### src/rtl/fifo_param_if.sv
// Push/pop handshake, data and status bundle for fifo_param.
// The master modport is the producer/consumer side; the slave modport is the FIFO.
interface fifo_param_if #(
    parameter int WIDTH  = 32,
    parameter int ADDR_W = 4
);
    logic              Cen;
    logic              push;
    logic              pop;
    logic              clr_err;
    logic [WIDTH-1:0]  Data_IN;
    logic [WIDTH-1:0]  Data_Out;
    logic [ADDR_W:0]   Count;
    logic              Empty;
    logic              Full;
    logic              Last;
    logic              Almost_Full;
    logic              Almost_Empty;
    logic              Overflow;
    logic              Underflow;

    modport master (
        output Cen, push, pop, clr_err, Data_IN,
        input  Data_Out, Count, Empty, Full, Last,
        input  Almost_Full, Almost_Empty, Overflow, Underflow
    );

    modport slave (
        input  Cen, push, pop, clr_err, Data_IN,
        output Data_Out, Count, Empty, Full, Last,
        output Almost_Full, Almost_Empty, Overflow, Underflow
    );
endinterface

### src/rtl/fifo_param.sv
// Parametrised synchronous FIFO with count, threshold flags and sticky error flags.
// Define FIFO_PARAM_FWFT_EN for first-word fall-through reads instead of a registered Data_Out.
module fifo_param #(
    parameter int WIDTH    = 32,
    parameter int ADDR_W   = 4,
    parameter int AF_LEVEL = 12,
    parameter int AE_LEVEL = 2
) (
    input  logic         clk,
    input  logic         reset,
    fifo_param_if.slave  bus
);
    localparam int DEPTH = 1 << ADDR_W;
    localparam logic [ADDR_W:0] DEPTH_C = (ADDR_W+1)'(DEPTH);
    localparam logic [ADDR_W:0] LAST_C  = (ADDR_W+1)'(DEPTH - 1);
    localparam logic [ADDR_W:0] AF_C    = (ADDR_W+1)'(AF_LEVEL);
    localparam logic [ADDR_W:0] AE_C    = (ADDR_W+1)'(AE_LEVEL);

    logic [WIDTH-1:0]  mem [DEPTH];
    logic [ADDR_W-1:0] wr_ptr_reg;
    logic [ADDR_W-1:0] rd_ptr_reg;
    logic [ADDR_W:0]   count_reg;
    logic [ADDR_W:0]   count_next;
    logic              overflow_reg;
    logic              underflow_reg;
    logic              empty;
    logic              full;
    logic              push_ok;
    logic              pop_ok;
    logic              ovf_set;
    logic              udf_set;

    assign empty = (count_reg == '0);
    assign full  = (count_reg == DEPTH_C);

    // A pop frees a slot in the same cycle, so push is accepted at Full when pop is.
    assign pop_ok  = bus.Cen & bus.pop & ~empty;
    assign push_ok = bus.Cen & bus.push & (~full | pop_ok);
    assign ovf_set = bus.Cen & bus.push & ~push_ok;
    assign udf_set = bus.Cen & bus.pop & empty;

    always_comb begin
        count_next = count_reg;
        case ({push_ok, pop_ok})
            2'b10:   count_next = count_reg + 1'b1;
            2'b01:   count_next = count_reg - 1'b1;
            default: count_next = count_reg;
        endcase
    end

    always_ff @(posedge clk or negedge reset) begin
        if (!reset) begin
            wr_ptr_reg    <= '0;
            rd_ptr_reg    <= '0;
            count_reg     <= '0;
            overflow_reg  <= 1'b0;
            underflow_reg <= 1'b0;
        end else if (bus.Cen) begin
            if (push_ok)
                wr_ptr_reg <= wr_ptr_reg + 1'b1;
            if (pop_ok)
                rd_ptr_reg <= rd_ptr_reg + 1'b1;
            count_reg     <= count_next;
            // New errors take priority over a clear in the same cycle.
            overflow_reg  <= (overflow_reg & ~bus.clr_err) | ovf_set;
            underflow_reg <= (underflow_reg & ~bus.clr_err) | udf_set;
        end
    end

    // Storage is deliberately left out of reset so it maps onto plain RAM.
    always_ff @(posedge clk) begin
        if (push_ok)
            mem[wr_ptr_reg] <= bus.Data_IN;
    end

`ifdef FIFO_PARAM_FWFT_EN
    assign bus.Data_Out = empty ? '0 : mem[rd_ptr_reg];
`else
    logic [WIDTH-1:0] data_out_reg;

    always_ff @(posedge clk or negedge reset) begin
        if (!reset)
            data_out_reg <= '0;
        else if (pop_ok)
            data_out_reg <= mem[rd_ptr_reg];
    end

    assign bus.Data_Out = data_out_reg;
`endif

    assign bus.Count        = count_reg;
    assign bus.Empty        = empty;
    assign bus.Full         = full;
    assign bus.Last         = (count_reg == LAST_C);
    assign bus.Almost_Full  = (count_reg >= AF_C);
    assign bus.Almost_Empty = (count_reg <= AE_C);
    assign bus.Overflow     = overflow_reg;
    assign bus.Underflow    = underflow_reg;
endmodule

### src/flat_wrapper.sv
// flat-port wrapper written by rule: the top's interface ports become plain ports
module fifo_param_flat 
#(
    parameter int WIDTH    = 32,
    parameter int ADDR_W   = 4,
    parameter int AF_LEVEL = 12,
    parameter int AE_LEVEL = 2
)
  (clk, reset, bus_Cen, bus_push, bus_pop, bus_clr_err, bus_Data_IN, bus_Data_Out, bus_Count, bus_Empty, bus_Full, bus_Last, bus_Almost_Full, bus_Almost_Empty, bus_Overflow, bus_Underflow);
  fifo_param_if #(.WIDTH(WIDTH), .ADDR_W(ADDR_W)) bus_i ();
  input  logic clk;
  input  logic reset;
  input wire logic [$bits(bus_i.Cen)-1:0] bus_Cen;
  input wire logic [$bits(bus_i.push)-1:0] bus_push;
  input wire logic [$bits(bus_i.pop)-1:0] bus_pop;
  input wire logic [$bits(bus_i.clr_err)-1:0] bus_clr_err;
  input wire logic [$bits(bus_i.Data_IN)-1:0] bus_Data_IN;
  output wire logic [$bits(bus_i.Data_Out)-1:0] bus_Data_Out;
  output wire logic [$bits(bus_i.Count)-1:0] bus_Count;
  output wire logic [$bits(bus_i.Empty)-1:0] bus_Empty;
  output wire logic [$bits(bus_i.Full)-1:0] bus_Full;
  output wire logic [$bits(bus_i.Last)-1:0] bus_Last;
  output wire logic [$bits(bus_i.Almost_Full)-1:0] bus_Almost_Full;
  output wire logic [$bits(bus_i.Almost_Empty)-1:0] bus_Almost_Empty;
  output wire logic [$bits(bus_i.Overflow)-1:0] bus_Overflow;
  output wire logic [$bits(bus_i.Underflow)-1:0] bus_Underflow;
  assign bus_i.Cen = bus_Cen;
  assign bus_i.push = bus_push;
  assign bus_i.pop = bus_pop;
  assign bus_i.clr_err = bus_clr_err;
  assign bus_i.Data_IN = bus_Data_IN;
  assign bus_Data_Out = bus_i.Data_Out;
  assign bus_Count = bus_i.Count;
  assign bus_Empty = bus_i.Empty;
  assign bus_Full = bus_i.Full;
  assign bus_Last = bus_i.Last;
  assign bus_Almost_Full = bus_i.Almost_Full;
  assign bus_Almost_Empty = bus_i.Almost_Empty;
  assign bus_Overflow = bus_i.Overflow;
  assign bus_Underflow = bus_i.Underflow;
  fifo_param #(.WIDTH(WIDTH), .ADDR_W(ADDR_W), .AF_LEVEL(AF_LEVEL), .AE_LEVEL(AE_LEVEL)) u_core (.clk(clk), .reset(reset), .bus(bus_i));
endmodule
### config.mk
export PLATFORM = ihp-sg13g2
export DESIGN_NAME = fifo_param_flat
export DESIGN_NICKNAME = d
export VERILOG_FILES = /design/src/rtl/fifo_param_if.sv /design/src/rtl/fifo_param.sv /design/src/flat_wrapper.sv
export SDC_FILE = /design/constraint.sdc
export NUM_CORES = 1
export LEC_CHECK = 0
export ABC_CLOCK_PERIOD_IN_PS = 1400
export BUFFER_PORTS_ARGS = -buffer_cell sg13g2_buf_2
export CORE_MARGIN = 35
export CORE_UTILIZATION = 50
export DETAILED_ROUTE_END_ITERATION = 7
export HOLD_SLACK_MARGIN = 0.05
export PLACE_DENSITY = 0.66
export SETUP_SLACK_MARGIN = 0.5
export SYNTH_ARGS = -nofsm -noshare
export SYNTH_HDL_FRONTEND = slang
export SYNTH_SLANG_ARGS = --single-unit
### constraint.sdc
create_clock -name clk -period 1.4 [get_ports clk]
set_input_delay 0.07 -clock clk [delete_from_list [all_inputs] [get_ports clk]]
set_output_delay 0.07 -clock clk [all_outputs]
set_load 0.005 [all_outputs]
After elaboration in Yosys (flattened, before gate mapping). Memory sizes are Yosys's and may differ from the RTL's. A register that Yosys moved wholly into a read port is not among the register bits. Index checks and enable logic that the tools add are counted.

Flip-flop bits (word level): 15. Bits in writable memories: 512. Input bits: 38. Output and inout port bits: 44. Word-level logic and storage cells: 40. Memories: 1.

Add/sub/neg operators: 4. Order comparisons: 2. Eq/ne operators: 4. Muxes and demuxes: 3. Bitwise logic cells: 15. Reductions and logical operators: 6.

Memory list: u_core.mem (depth 16, width 32, rd ports 1, clocked after Yosys merged registers in 1, wr ports 1, line fifo_param.sv:19) `logic [WIDTH-1:0] mem [DEPTH];`.

Operator list (number): one-hot mux 5 bit (2 select lines) (1); adder 4 x 1 -> 4 bit (second input constant) (2); AND 1 bit (8); AND reduction 2 bit (3); adder 5 x 1 -> 5 bit (second input constant) (1); == test 5 x 4 -> 1 bit (second input constant) (1); == test 5 bit (second input constant) (1); >= comparator 5 x 4 -> 1 bit (second input constant) (1); <= comparator 5 x 2 -> 1 bit (second input constant) (1); logical NOT 5 bit (1); subtractor 5 x 1 -> 5 bit (second input constant) (1); inverter 1 bit (4); bitwise OR 1 bit (3); == test 2 x 1 -> 1 bit (second input constant) (1); == test 2 bit (second input constant) (1); two-way mux 1 bit (2); nonzero test 2 bit (1); logical NOT 1 bit (1).

Depth between registers and ports, before layout. Gate-level depths: netlist of the first run.

Word-level depth: 8. Depth in mapped cells: 9. Mapped depth without buffers: 5.

Least setup slack after synthesis of the first run. Ideal clock, no wire load.

Path kind: register -> register. Start point: register u_core.rd_ptr_reg[2]. End point: register u_core.data_out_reg[12] (netlist: u_core.bus.Data_Out[12]) (read register of u_core.mem). Library setup time: 0.122 ns. Arrival time: 1.180 ns. Required time: 1.278 ns. Slack: 0.099 ns. Cell stages (with the launch flop): 6. Buffers on the path: 2. Period minus slack after synthesis: 1.301 ns. Path through: dfrbpq_1 -> buf_2 -> buf_1 -> mux4_1 -> mux4_1 -> mux2_1.

RTL lines: start: declaration (line fifo_param.sv:21) `logic [ADDR_W-1:0] rd_ptr_reg;`; start signal: assignment (line fifo_param.sv:62) `rd_ptr_reg <= rd_ptr_reg + 1'b1;`; end: declaration (line fifo_param.sv:79) `logic [WIDTH-1:0] data_out_reg;`.

Final worst setup path of the first run.
Start point: register u_core.count_reg[4] (netlist: u_core.bus.Count[4]). End point: memory u_core.mem[5][9].

Cells in the longest elaborated chain, start to end: 7. Elaborated cells on any way between the ends: 9. Classes of those cells: 1 x eq/ne; 2 x mux; 5 x bitwise; 1 x reduce/logical.

Ends and longest elaborated chain: start: declaration (line fifo_param.sv:22) `logic [ADDR_W:0] count_reg;`; start signal: assignment (line fifo_param.sv:63) `count_reg <= count_next;`; logical NOT 5 bit (line fifo_param.sv:33) `assign empty = (count_reg == '0);`; inverter 1 bit (line fifo_param.sv:37) `assign pop_ok = bus.Cen & bus.pop & ~empty;`; AND 1 bit (line fifo_param.sv:37); bitwise OR 1 bit * (line fifo_param.sv:38) `assign push_ok = bus.Cen & bus.push & (~full | pop_ok);`; AND 1 bit * (line fifo_param.sv:38); two-way mux 1 bit * (line fifo_param.sv:72) `if (push_ok)`; two-way mux 1 bit (implied by the code) * (line fifo_param.sv:73) `mem[wr_ptr_reg] <= bus.Data_IN;`; end: declaration (line fifo_param.sv:19).

Mark *: on every way between the ends. The rest lies on a longest branch, timed or not.

==> flow_summary.json, run 1 <==
{
  "status": "finished with violations",
  "violations": "fanout limit, setup timing",
  "wl_metal3_mm": 39.0,
  "synth_top_area_share_pct": 59.1,
  "top_level_ports": 82,
  "largest-register": "u_core.mem",
  "routed_wl_mm": 86.8,
  "grt_pass1_vias": 16223,
  "start_kind": "register",
  "synth.largest_area_cell": "dfrbpq_1",
  "worst_path_dominant_cell_family": "simple AND/OR/NAND/NOR gates",
  "pwr-share-comb_pct": 27.1,
  "largest_reg_flops": 512,
  "antenna_found_initial": 0,
  "ir_worst_vdd_mv": 42.6,
  "htree_levels": 4,
  "worst_ep_required_time_ns": 1.62,
  "cts_made_buffers": 87,
  "cp.arrival_ns": 1.62,
  "cpMostUsedCell": "buf_8",
  "r2r-start": "u_core.bus.Count[4]",
  "fin_tns_setup_ns": -0.00316,
  "synth.distinct_cells": 36,
  "cp_cell_sequence": "nor2b_2, and2_2, nor4_2, buf_2, nand2_2, buf_8, buf_4, buf_8, mux2_1",
  "dieWidth_um": 374,
  "final_common_cell": "dfrbpq_1",
  "ys_seq_area_share_pct": 59.1,
  "synth_cells": 1541,
  "core_um2": 90900,
  "grt_overflow": 0,
  "grt.total_usage_pct": 7.78,
  "synth_area_leaders": "dfrbpq_1 (59%), mux2_1 (21%), mux4_1 (13%)",
  "worstMarginPinSlew_ns": 0.311,
  "syn_to_final_growth_pct": 33.6,
  "clockBufferDepth": 3,
  "n_antenna_cell": 0,
  "power.density_nw_per_um2": 1090,
  "critical_path.max_fanout": 5,
  "fin_area_um2": 61900,
  "finalSetupViolCount": 1,
  "syn_area_um2": 46300,
  "place_area_um2": 52200,
  "vias": 14581,
  "ys_ff_latch": 559,
  "hold_path.class": "in2reg",
  "cap_viol_max_count": 0,
  "final_cell_mix": "dfrbpq_1 (550), mux2_1 (545), tiehi (512), buf_16 (195), mux4_1 (160)",
  "min_period_ns": 1.40,
  "drt-metal2-wl_mm": 47.0,
  "power_frac_seq_pct": 50.8,
  "synth_xor_area_share_pct": 0.313,
  "p_leak_uw": 2.44,
  "muxShareOfSynthArea_pct": 34.5,
  "grt_max_degree": 17,
  "post-route-drc-count": 0,
  "p_sw_share_pct": 19.7,
  "io_buffers": 81,
  "die_h_um": 374,
  "rows": 79,
  "fmax_ghz": 0.713,
  "yosys_warnings": 1,
  "final_nets": 2490,
  "via_per_inst": 5.92,
  "place_congestion": 0.487,
  "slew_headroom_pct": 87.6,
  "fp.dieArea_um2": 140000,
  "grt_pass1_wl_mm": 127,
  "nFillCells": 3619,
  "crit_type": "reg2reg",
  "cts.sinks": 559,
  "finClkSkew_ns": 0.0115,
  "post_route_cells_drive_above_1_share_pct": 18.1,
  "synth_comb_area_leader": "multiplexers",
  "period_share_pct": 100,
  "drtAntennaViolNets": 0,
  "clk_pin_slew_ns": 0.02,
  "drv_slew": 0,
  "synth_compound_area_share_pct": 0.250,
  "cp-startpoint": "u_core.bus.Count[4]",
  "clkPwrFrac_pct": 22.1,
  "drv_fanout": 1,
  "setup_ws_ns": -0.00316,
  "hold_start": "bus_Data_IN[23]",
  "cp-end-kind": "register",
  "avgSynthCellArea_um2": 30.1,
  "ys.flop_type": "dfrbpq_1",
  "clk-insertion-delay-late_ns": 0.34,
  "cts-root-buf": "buf_16",
  "rsz0062_at_grt": "yes",
  "cts_tree": "done",
  "dr.pass1.iters": 4,
  "wl_per_cell_um": 35.3,
  "max_stage_delay_ns": 0.22,
  "tap_cells": 0,
  "synthSimpleGateAreaFrac_pct": 1.33,
  "hpwlAfterDp_mm": 60.8,
  "p_int_uw": 54100,
  "start_util_pct": 51.0,
  "slowest_stage": "nor4_2",
  "drt_first_iter_violations": 548,
  "hold_violations": 0,
  "crit_buf_inv": 4,
  "power.switching_uw": 13300,
  "wl_metal4_um": 810
}
[worst register-to-register path: cells and delay by family, from the launching register on]
family                 cells  stage delay, ns
and+or+nand+nor            4            0.55
muxes                      1            0.12
DFF                        1            0.17
buffers and inverters      4            0.45
[synth_stat cells, types with 2 or more instances]
| cell | number |
|---|---|
| buf_8 | 25 |
| a21o_1 | 2 |
| xnor2_1 | 9 |
| nand2_1 | 17 |
| o21ai_1 | 4 |
| buf_2 | 33 |
| mux2_1 | 545 |
| inv_1 | 4 |
| nand4_1 | 4 |
| nor4_1 | 5 |
| a22oi_1 | 2 |
| nor2b_1 | 6 |
| mux4_1 | 160 |
| nor3_1 | 5 |
| nand3_1 | 5 |
| nor2_1 | 10 |
| buf_4 | 35 |
| dfrbpq_1 | 559 |
| nor4_2 | 2 |
| buf_1 | 92 |
| a21oi_1 | 2 |
[metrics by stage]
step	std cells	power (uW)	hold WS (ns)	util, %	setup slack [ns]
after floorplan	2052	46400	0.167	-	0.142
after global placement	2209	50000	0.278	57.5	-0.0696
after detailed placement	2209	50300	0.279	57.5	-0.0896
after CTS	2422	67100	-0.0128	66.5	0.0799
after global routing	2461	69700	0.0705	68.2	-0.0644
final	2461	67400	0.121	68.2	-0.00316
[final timing paths]
path | depth (start not counted) | endpoint | slack, ns
max | 9 | u_core.mem[5][9] | -0.003
min | 3 | u_core.mem[8][23] | 0.12
max reg2reg | 9 | u_core.mem[5][9] | -0.003
min reg2reg | 2 | u_core.bus.Overflow | 0.29
max in group asynchronous | 4 | u_core.wr_ptr_reg[2] | 0.53
min in group asynchronous | 2 | u_core.bus.Count[0] | 0.38
[final cells by class]
| cell class | count | area [um2] | share of cell area (%) |
|---|---|---|---|
| sequential | 559 | 27400 | 44.2 |
| multi-input combinational | 791 | 17000 | 27.4 |
| timing repair buffer | 496 | 9410 | 15.2 |
| clock buffer | 97 | 4400 | 7.10 |
| tie | 512 | 3720 | 6.00 |
| inverter | 5 | 30.8 | 0.0498 |
| clock inverter | 1 | 5.44 | 0.00879 |
[cells by family after synthesis]
kind of cell,after synthesis
flops,559
simple gates,65
other cells,1
buf+inv,190
xor+xnor,10
compound gates,11
mux,705
[power by group through the flow]
stage                     combinational, uW  clock, uW  sequential, uW
after floorplan                       13200          0           33200
after global placement                15800          0           34100
after detailed placement              16000          0           34300
after CTS                             17800      15000           34200
after global routing                  19400      15600           34800
final                                 18300      14900           34200
[routing by layer]
metal   share of wire [%]  track usage [%]  vias up
Metal1                  -                -     7663
Metal2                 54             18.4     6794
Metal3                 45             13.1      122
Metal4               0.93            0.103        2
Metal5             0.0058                0        -
[timing repair]
item | in CTS | in global routing
pin swaps | 13 | 10
hold buffers | 35 | 1
setup endpoints to repair | 566 | 568
resized for setup | 214 | 97
setup buffers | 80 | 38
hold endpoints to repair | 153 | 2
Note: power is estimated with default switching activity, not from simulation.
==> run 2: changes to the inputs <==
CTS_BUF_LIST = sg13g2_buf_4   (was not set)
==> run 2 against run 1 <==
Net effect:
- the flow finishes with violations (fanout limit)
- hold slack got worse by 0.066 ns
- sequential power about the same
- combinational power increased by 9.8%
- design area about the same
- critical path depth decreased by 1
- die area unchanged
- sequential share of layout area increased by 0.062 points
- power decreased by 8.4%
- maximum frequency increased by 1.7%
- via count increased by 2.8%
- critical path type unchanged
- critical endpoint is now u_core.mem[1][12]
- highest routed layer unchanged
==> flow_summary.json, run 2 (synthesized netlist as in run 1, its figures left out) <==
{
  "start_kind": "register",
  "drt_first_iter_violations": 595,
  "holdWs_ns": 0.0553,
  "pwr-share-comb_pct": 32.5,
  "drv_slew": 0,
  "cts_tree": "done",
  "wl_metal4_mm": 1.12,
  "fp.dieArea_um2": 140000,
  "finClkSkew_ns": 0.0267,
  "drv_fanout": 1,
  "rsz0062_at_grt": "yes",
  "n_antenna_cell": 0,
  "slowest_stage": "and2_2",
  "grt_pass1_vias": 16495,
  "fin_area_um2": 61900,
  "largest-register": "u_core.mem",
  "dr.pass1.iters": 4,
  "largest_reg_flops": 512,
  "power.density_nw_per_um2": 996,
  "cts_made_buffers": 116,
  "status": "finished with violations",
  "cap_viol_max_count": 0,
  "final_nets": 2591,
  "hpwlAfterDp_mm": 60.8,
  "grt.total_usage_pct": 7.91,
  "final_cell_mix": "mux2_1 (545), dfrbpq_1 (526), tiehi (512), buf_1 (163), mux4_1 (160)",
  "routed_wl_mm": 88.3,
  "slew_headroom_pct": 87.8,
  "cp-end-kind": "register",
  "clockBufferDepth": 3,
  "cp.depth": 8,
  "post_route_cells_drive_above_1_share_pct": 22.2,
  "vias": 14987,
  "grt_pass1_wl_mm": 129,
  "multi_input_area_um2": 17000,
  "via_per_inst": 5.73,
  "min_period_ns": 1.38,
  "power_frac_seq_pct": 55.3,
  "clk_pin_slew_ns": 0.05,
  "worst_ep_required_time_ns": 1.81,
  "grt_max_degree": 17,
  "die_h_um": 374,
  "wl_metal3_mm": 39.5,
  "drtAntennaViolNets": 0,
  "power.switching_uw": 12800,
  "hold_depth": 5,
  "ir_worst_vdd_mv": 11.9,
  "cts-root-buf": "buf_4",
  "period_share_pct": 98.6,
  "grt_overflow": 0,
  "hold_violations": 0,
  "htree_levels": 4,
  "clk-insertion-delay-late_ns": 0.55,
  "final_common_cell": "mux2_1",
  "r2r_cells": 8,
  "syn_to_final_growth_pct": 33.7,
  "place_area_um2": 52200,
  "top_level_ports": 82,
  "cts.sinks": 559,
  "wl_per_cell_um": 33.8,
  "r2r_end": "u_core.mem[1][12]",
  "p_sw_share_pct": 20.7,
  "fin_cells": 2616,
  "io_buffers": 81,
  "place_congestion": 0.487,
  "fmax_ghz": 0.725,
  "dp_cells": 2209,
  "clkPwrFrac_pct": 12.2,
  "post-route-util_pct": 68.2,
  "hold_start": "bus_Cen",
  "register_area_um2": 27400,
  "finalSetupViolCount": 0,
  "cp_cell_sequence": "nor4_2, and2_2, nor4_2, buf_2, nand2_2, buf_8, buf_8, mux2_1",
  "violations": "fanout limit",
  "start_util_pct": 51.0,
  "min_to": "u_core.wr_ptr_reg[1]",
  "critical_path.max_fanout": 7,
  "drt-metal2-wl_mm": 47.7,
  "p_leak_uw": 2.41,
  "cp.arrival_ns": 1.79,
  "worst_path_dominant_cell_family": "simple AND/OR/NAND/NOR gates",
  "crit_type": "reg2reg",
  "fin_tns_setup_ns": 0,
  "nFillCells": 3672,
  "crit_buf_inv": 3,
  "post-route-drc-count": 0,
  "max_stage_delay_ns": 0.22,
  "hold_path.class": "in2reg",
  "worstMarginPinSlew_ns": 0.306,
  "p_int_uw": 49000,
  "dieWidth_um": 374,
  "tap_cells": 0,
  "rrSetupSlack_ns": 0.02,
  "core_um2": 90900,
  "antenna_found_initial": 1,
  "r2r-start": "u_core.bus.Count[1]",
  "rows": 79
}
## run 2: cell count changes in the layout (fill, tap and decap cells not counted), moves of 3 or more
| cell | delta |
|---|---|
| buf_4 | +123 |
| nand2_2 | +3 |
| dfrbpq_1 | -24 |
| buf_8 | +38 |
| buf_16 | -73 |
| buf_2 | -6 |
| inv_2 | +21 |
| buf_1 | +9 |
| dfrbpq_2 | +24 |
| nand2_1 | -3 |
| dlygate4sd3_1 | +13 |
| inv_1 | +29 |
## run 2: worst register-to-register path: cells and delay by family, from the launching register on
kind	cells	stage delay (ns)
buf+inv	3	0.34
mux	1	0.15
flops	1	0.20
simple gates	4	0.56
## run 2: power groups by stage
| stage | combinational (uW) | sequential, uW | clock [uW] |
|---|---|---|---|
| after floorplan | 13200 | 33200 | 0 |
| after global placement | 15800 | 34100 | 0 |
| after detailed placement | 16000 | 34300 | 0 |
| after CTS | 19000 | 34100 | 7560 |
| after global routing | 21200 | 34700 | 8230 |
| final | 20100 | 34100 | 7520 |
## run 2: repair_timing
action | CTS | global route
endpoints found under the setup margin | 602 | 603
pin swaps | 16 | 26
resized for setup | 292 | 179
setup buffers | 111 | 66
hold endpoints to repair | 529 | 24
hold buffers | 41 | 8
## run 2: layer usage
layer	share of wire [%]	vias up	global-route usage, %
Metal1	-	7911	-
Metal2	54	6925	18.8
Metal3	45	149	13.3
Metal4	1.3	2	0.135
Metal5	0.016	-	0
## run 2: final cells by class
| type | instances | share of cell area, % |
|---|---|---|
| clock inverters | 52 | 0.515 |
| inverters | 5 | 0.0732 |
| clock buffers | 129 | 3.02 |
| multi-input cells | 791 | 27.5 |
| tie cells | 512 | 6.00 |
| repair buffers | 568 | 18.6 |
| flip-flops and latches | 559 | 44.3 |
## run 2: metrics by stage
| step | worst slack [ns] | total power (uW) |
|---|---|---|
| final | 0.0203 | 61700 |
| after global routing | -0.0801 | 64100 |
| after CTS | 0.0478 | 60600 |
| after detailed placement | -0.0896 | 50300 |
| after global placement | -0.0696 | 50000 |
| after floorplan | 0.142 | 46400 |
## run 2: how the worst max path moves through the flow
stage                                    from            endpoint
after floorplan           u_core.bus.Count[4]  u_core.mem[13][10]
after global placement    u_core.bus.Count[1]   u_core.mem[3][17]
after detailed placement  u_core.bus.Count[4]   u_core.mem[3][12]
after CTS                 u_core.bus.Count[1]           bus_Empty
after global routing      u_core.bus.Count[2]   u_core.mem[1][12]
final                     u_core.bus.Count[1]   u_core.mem[1][12]
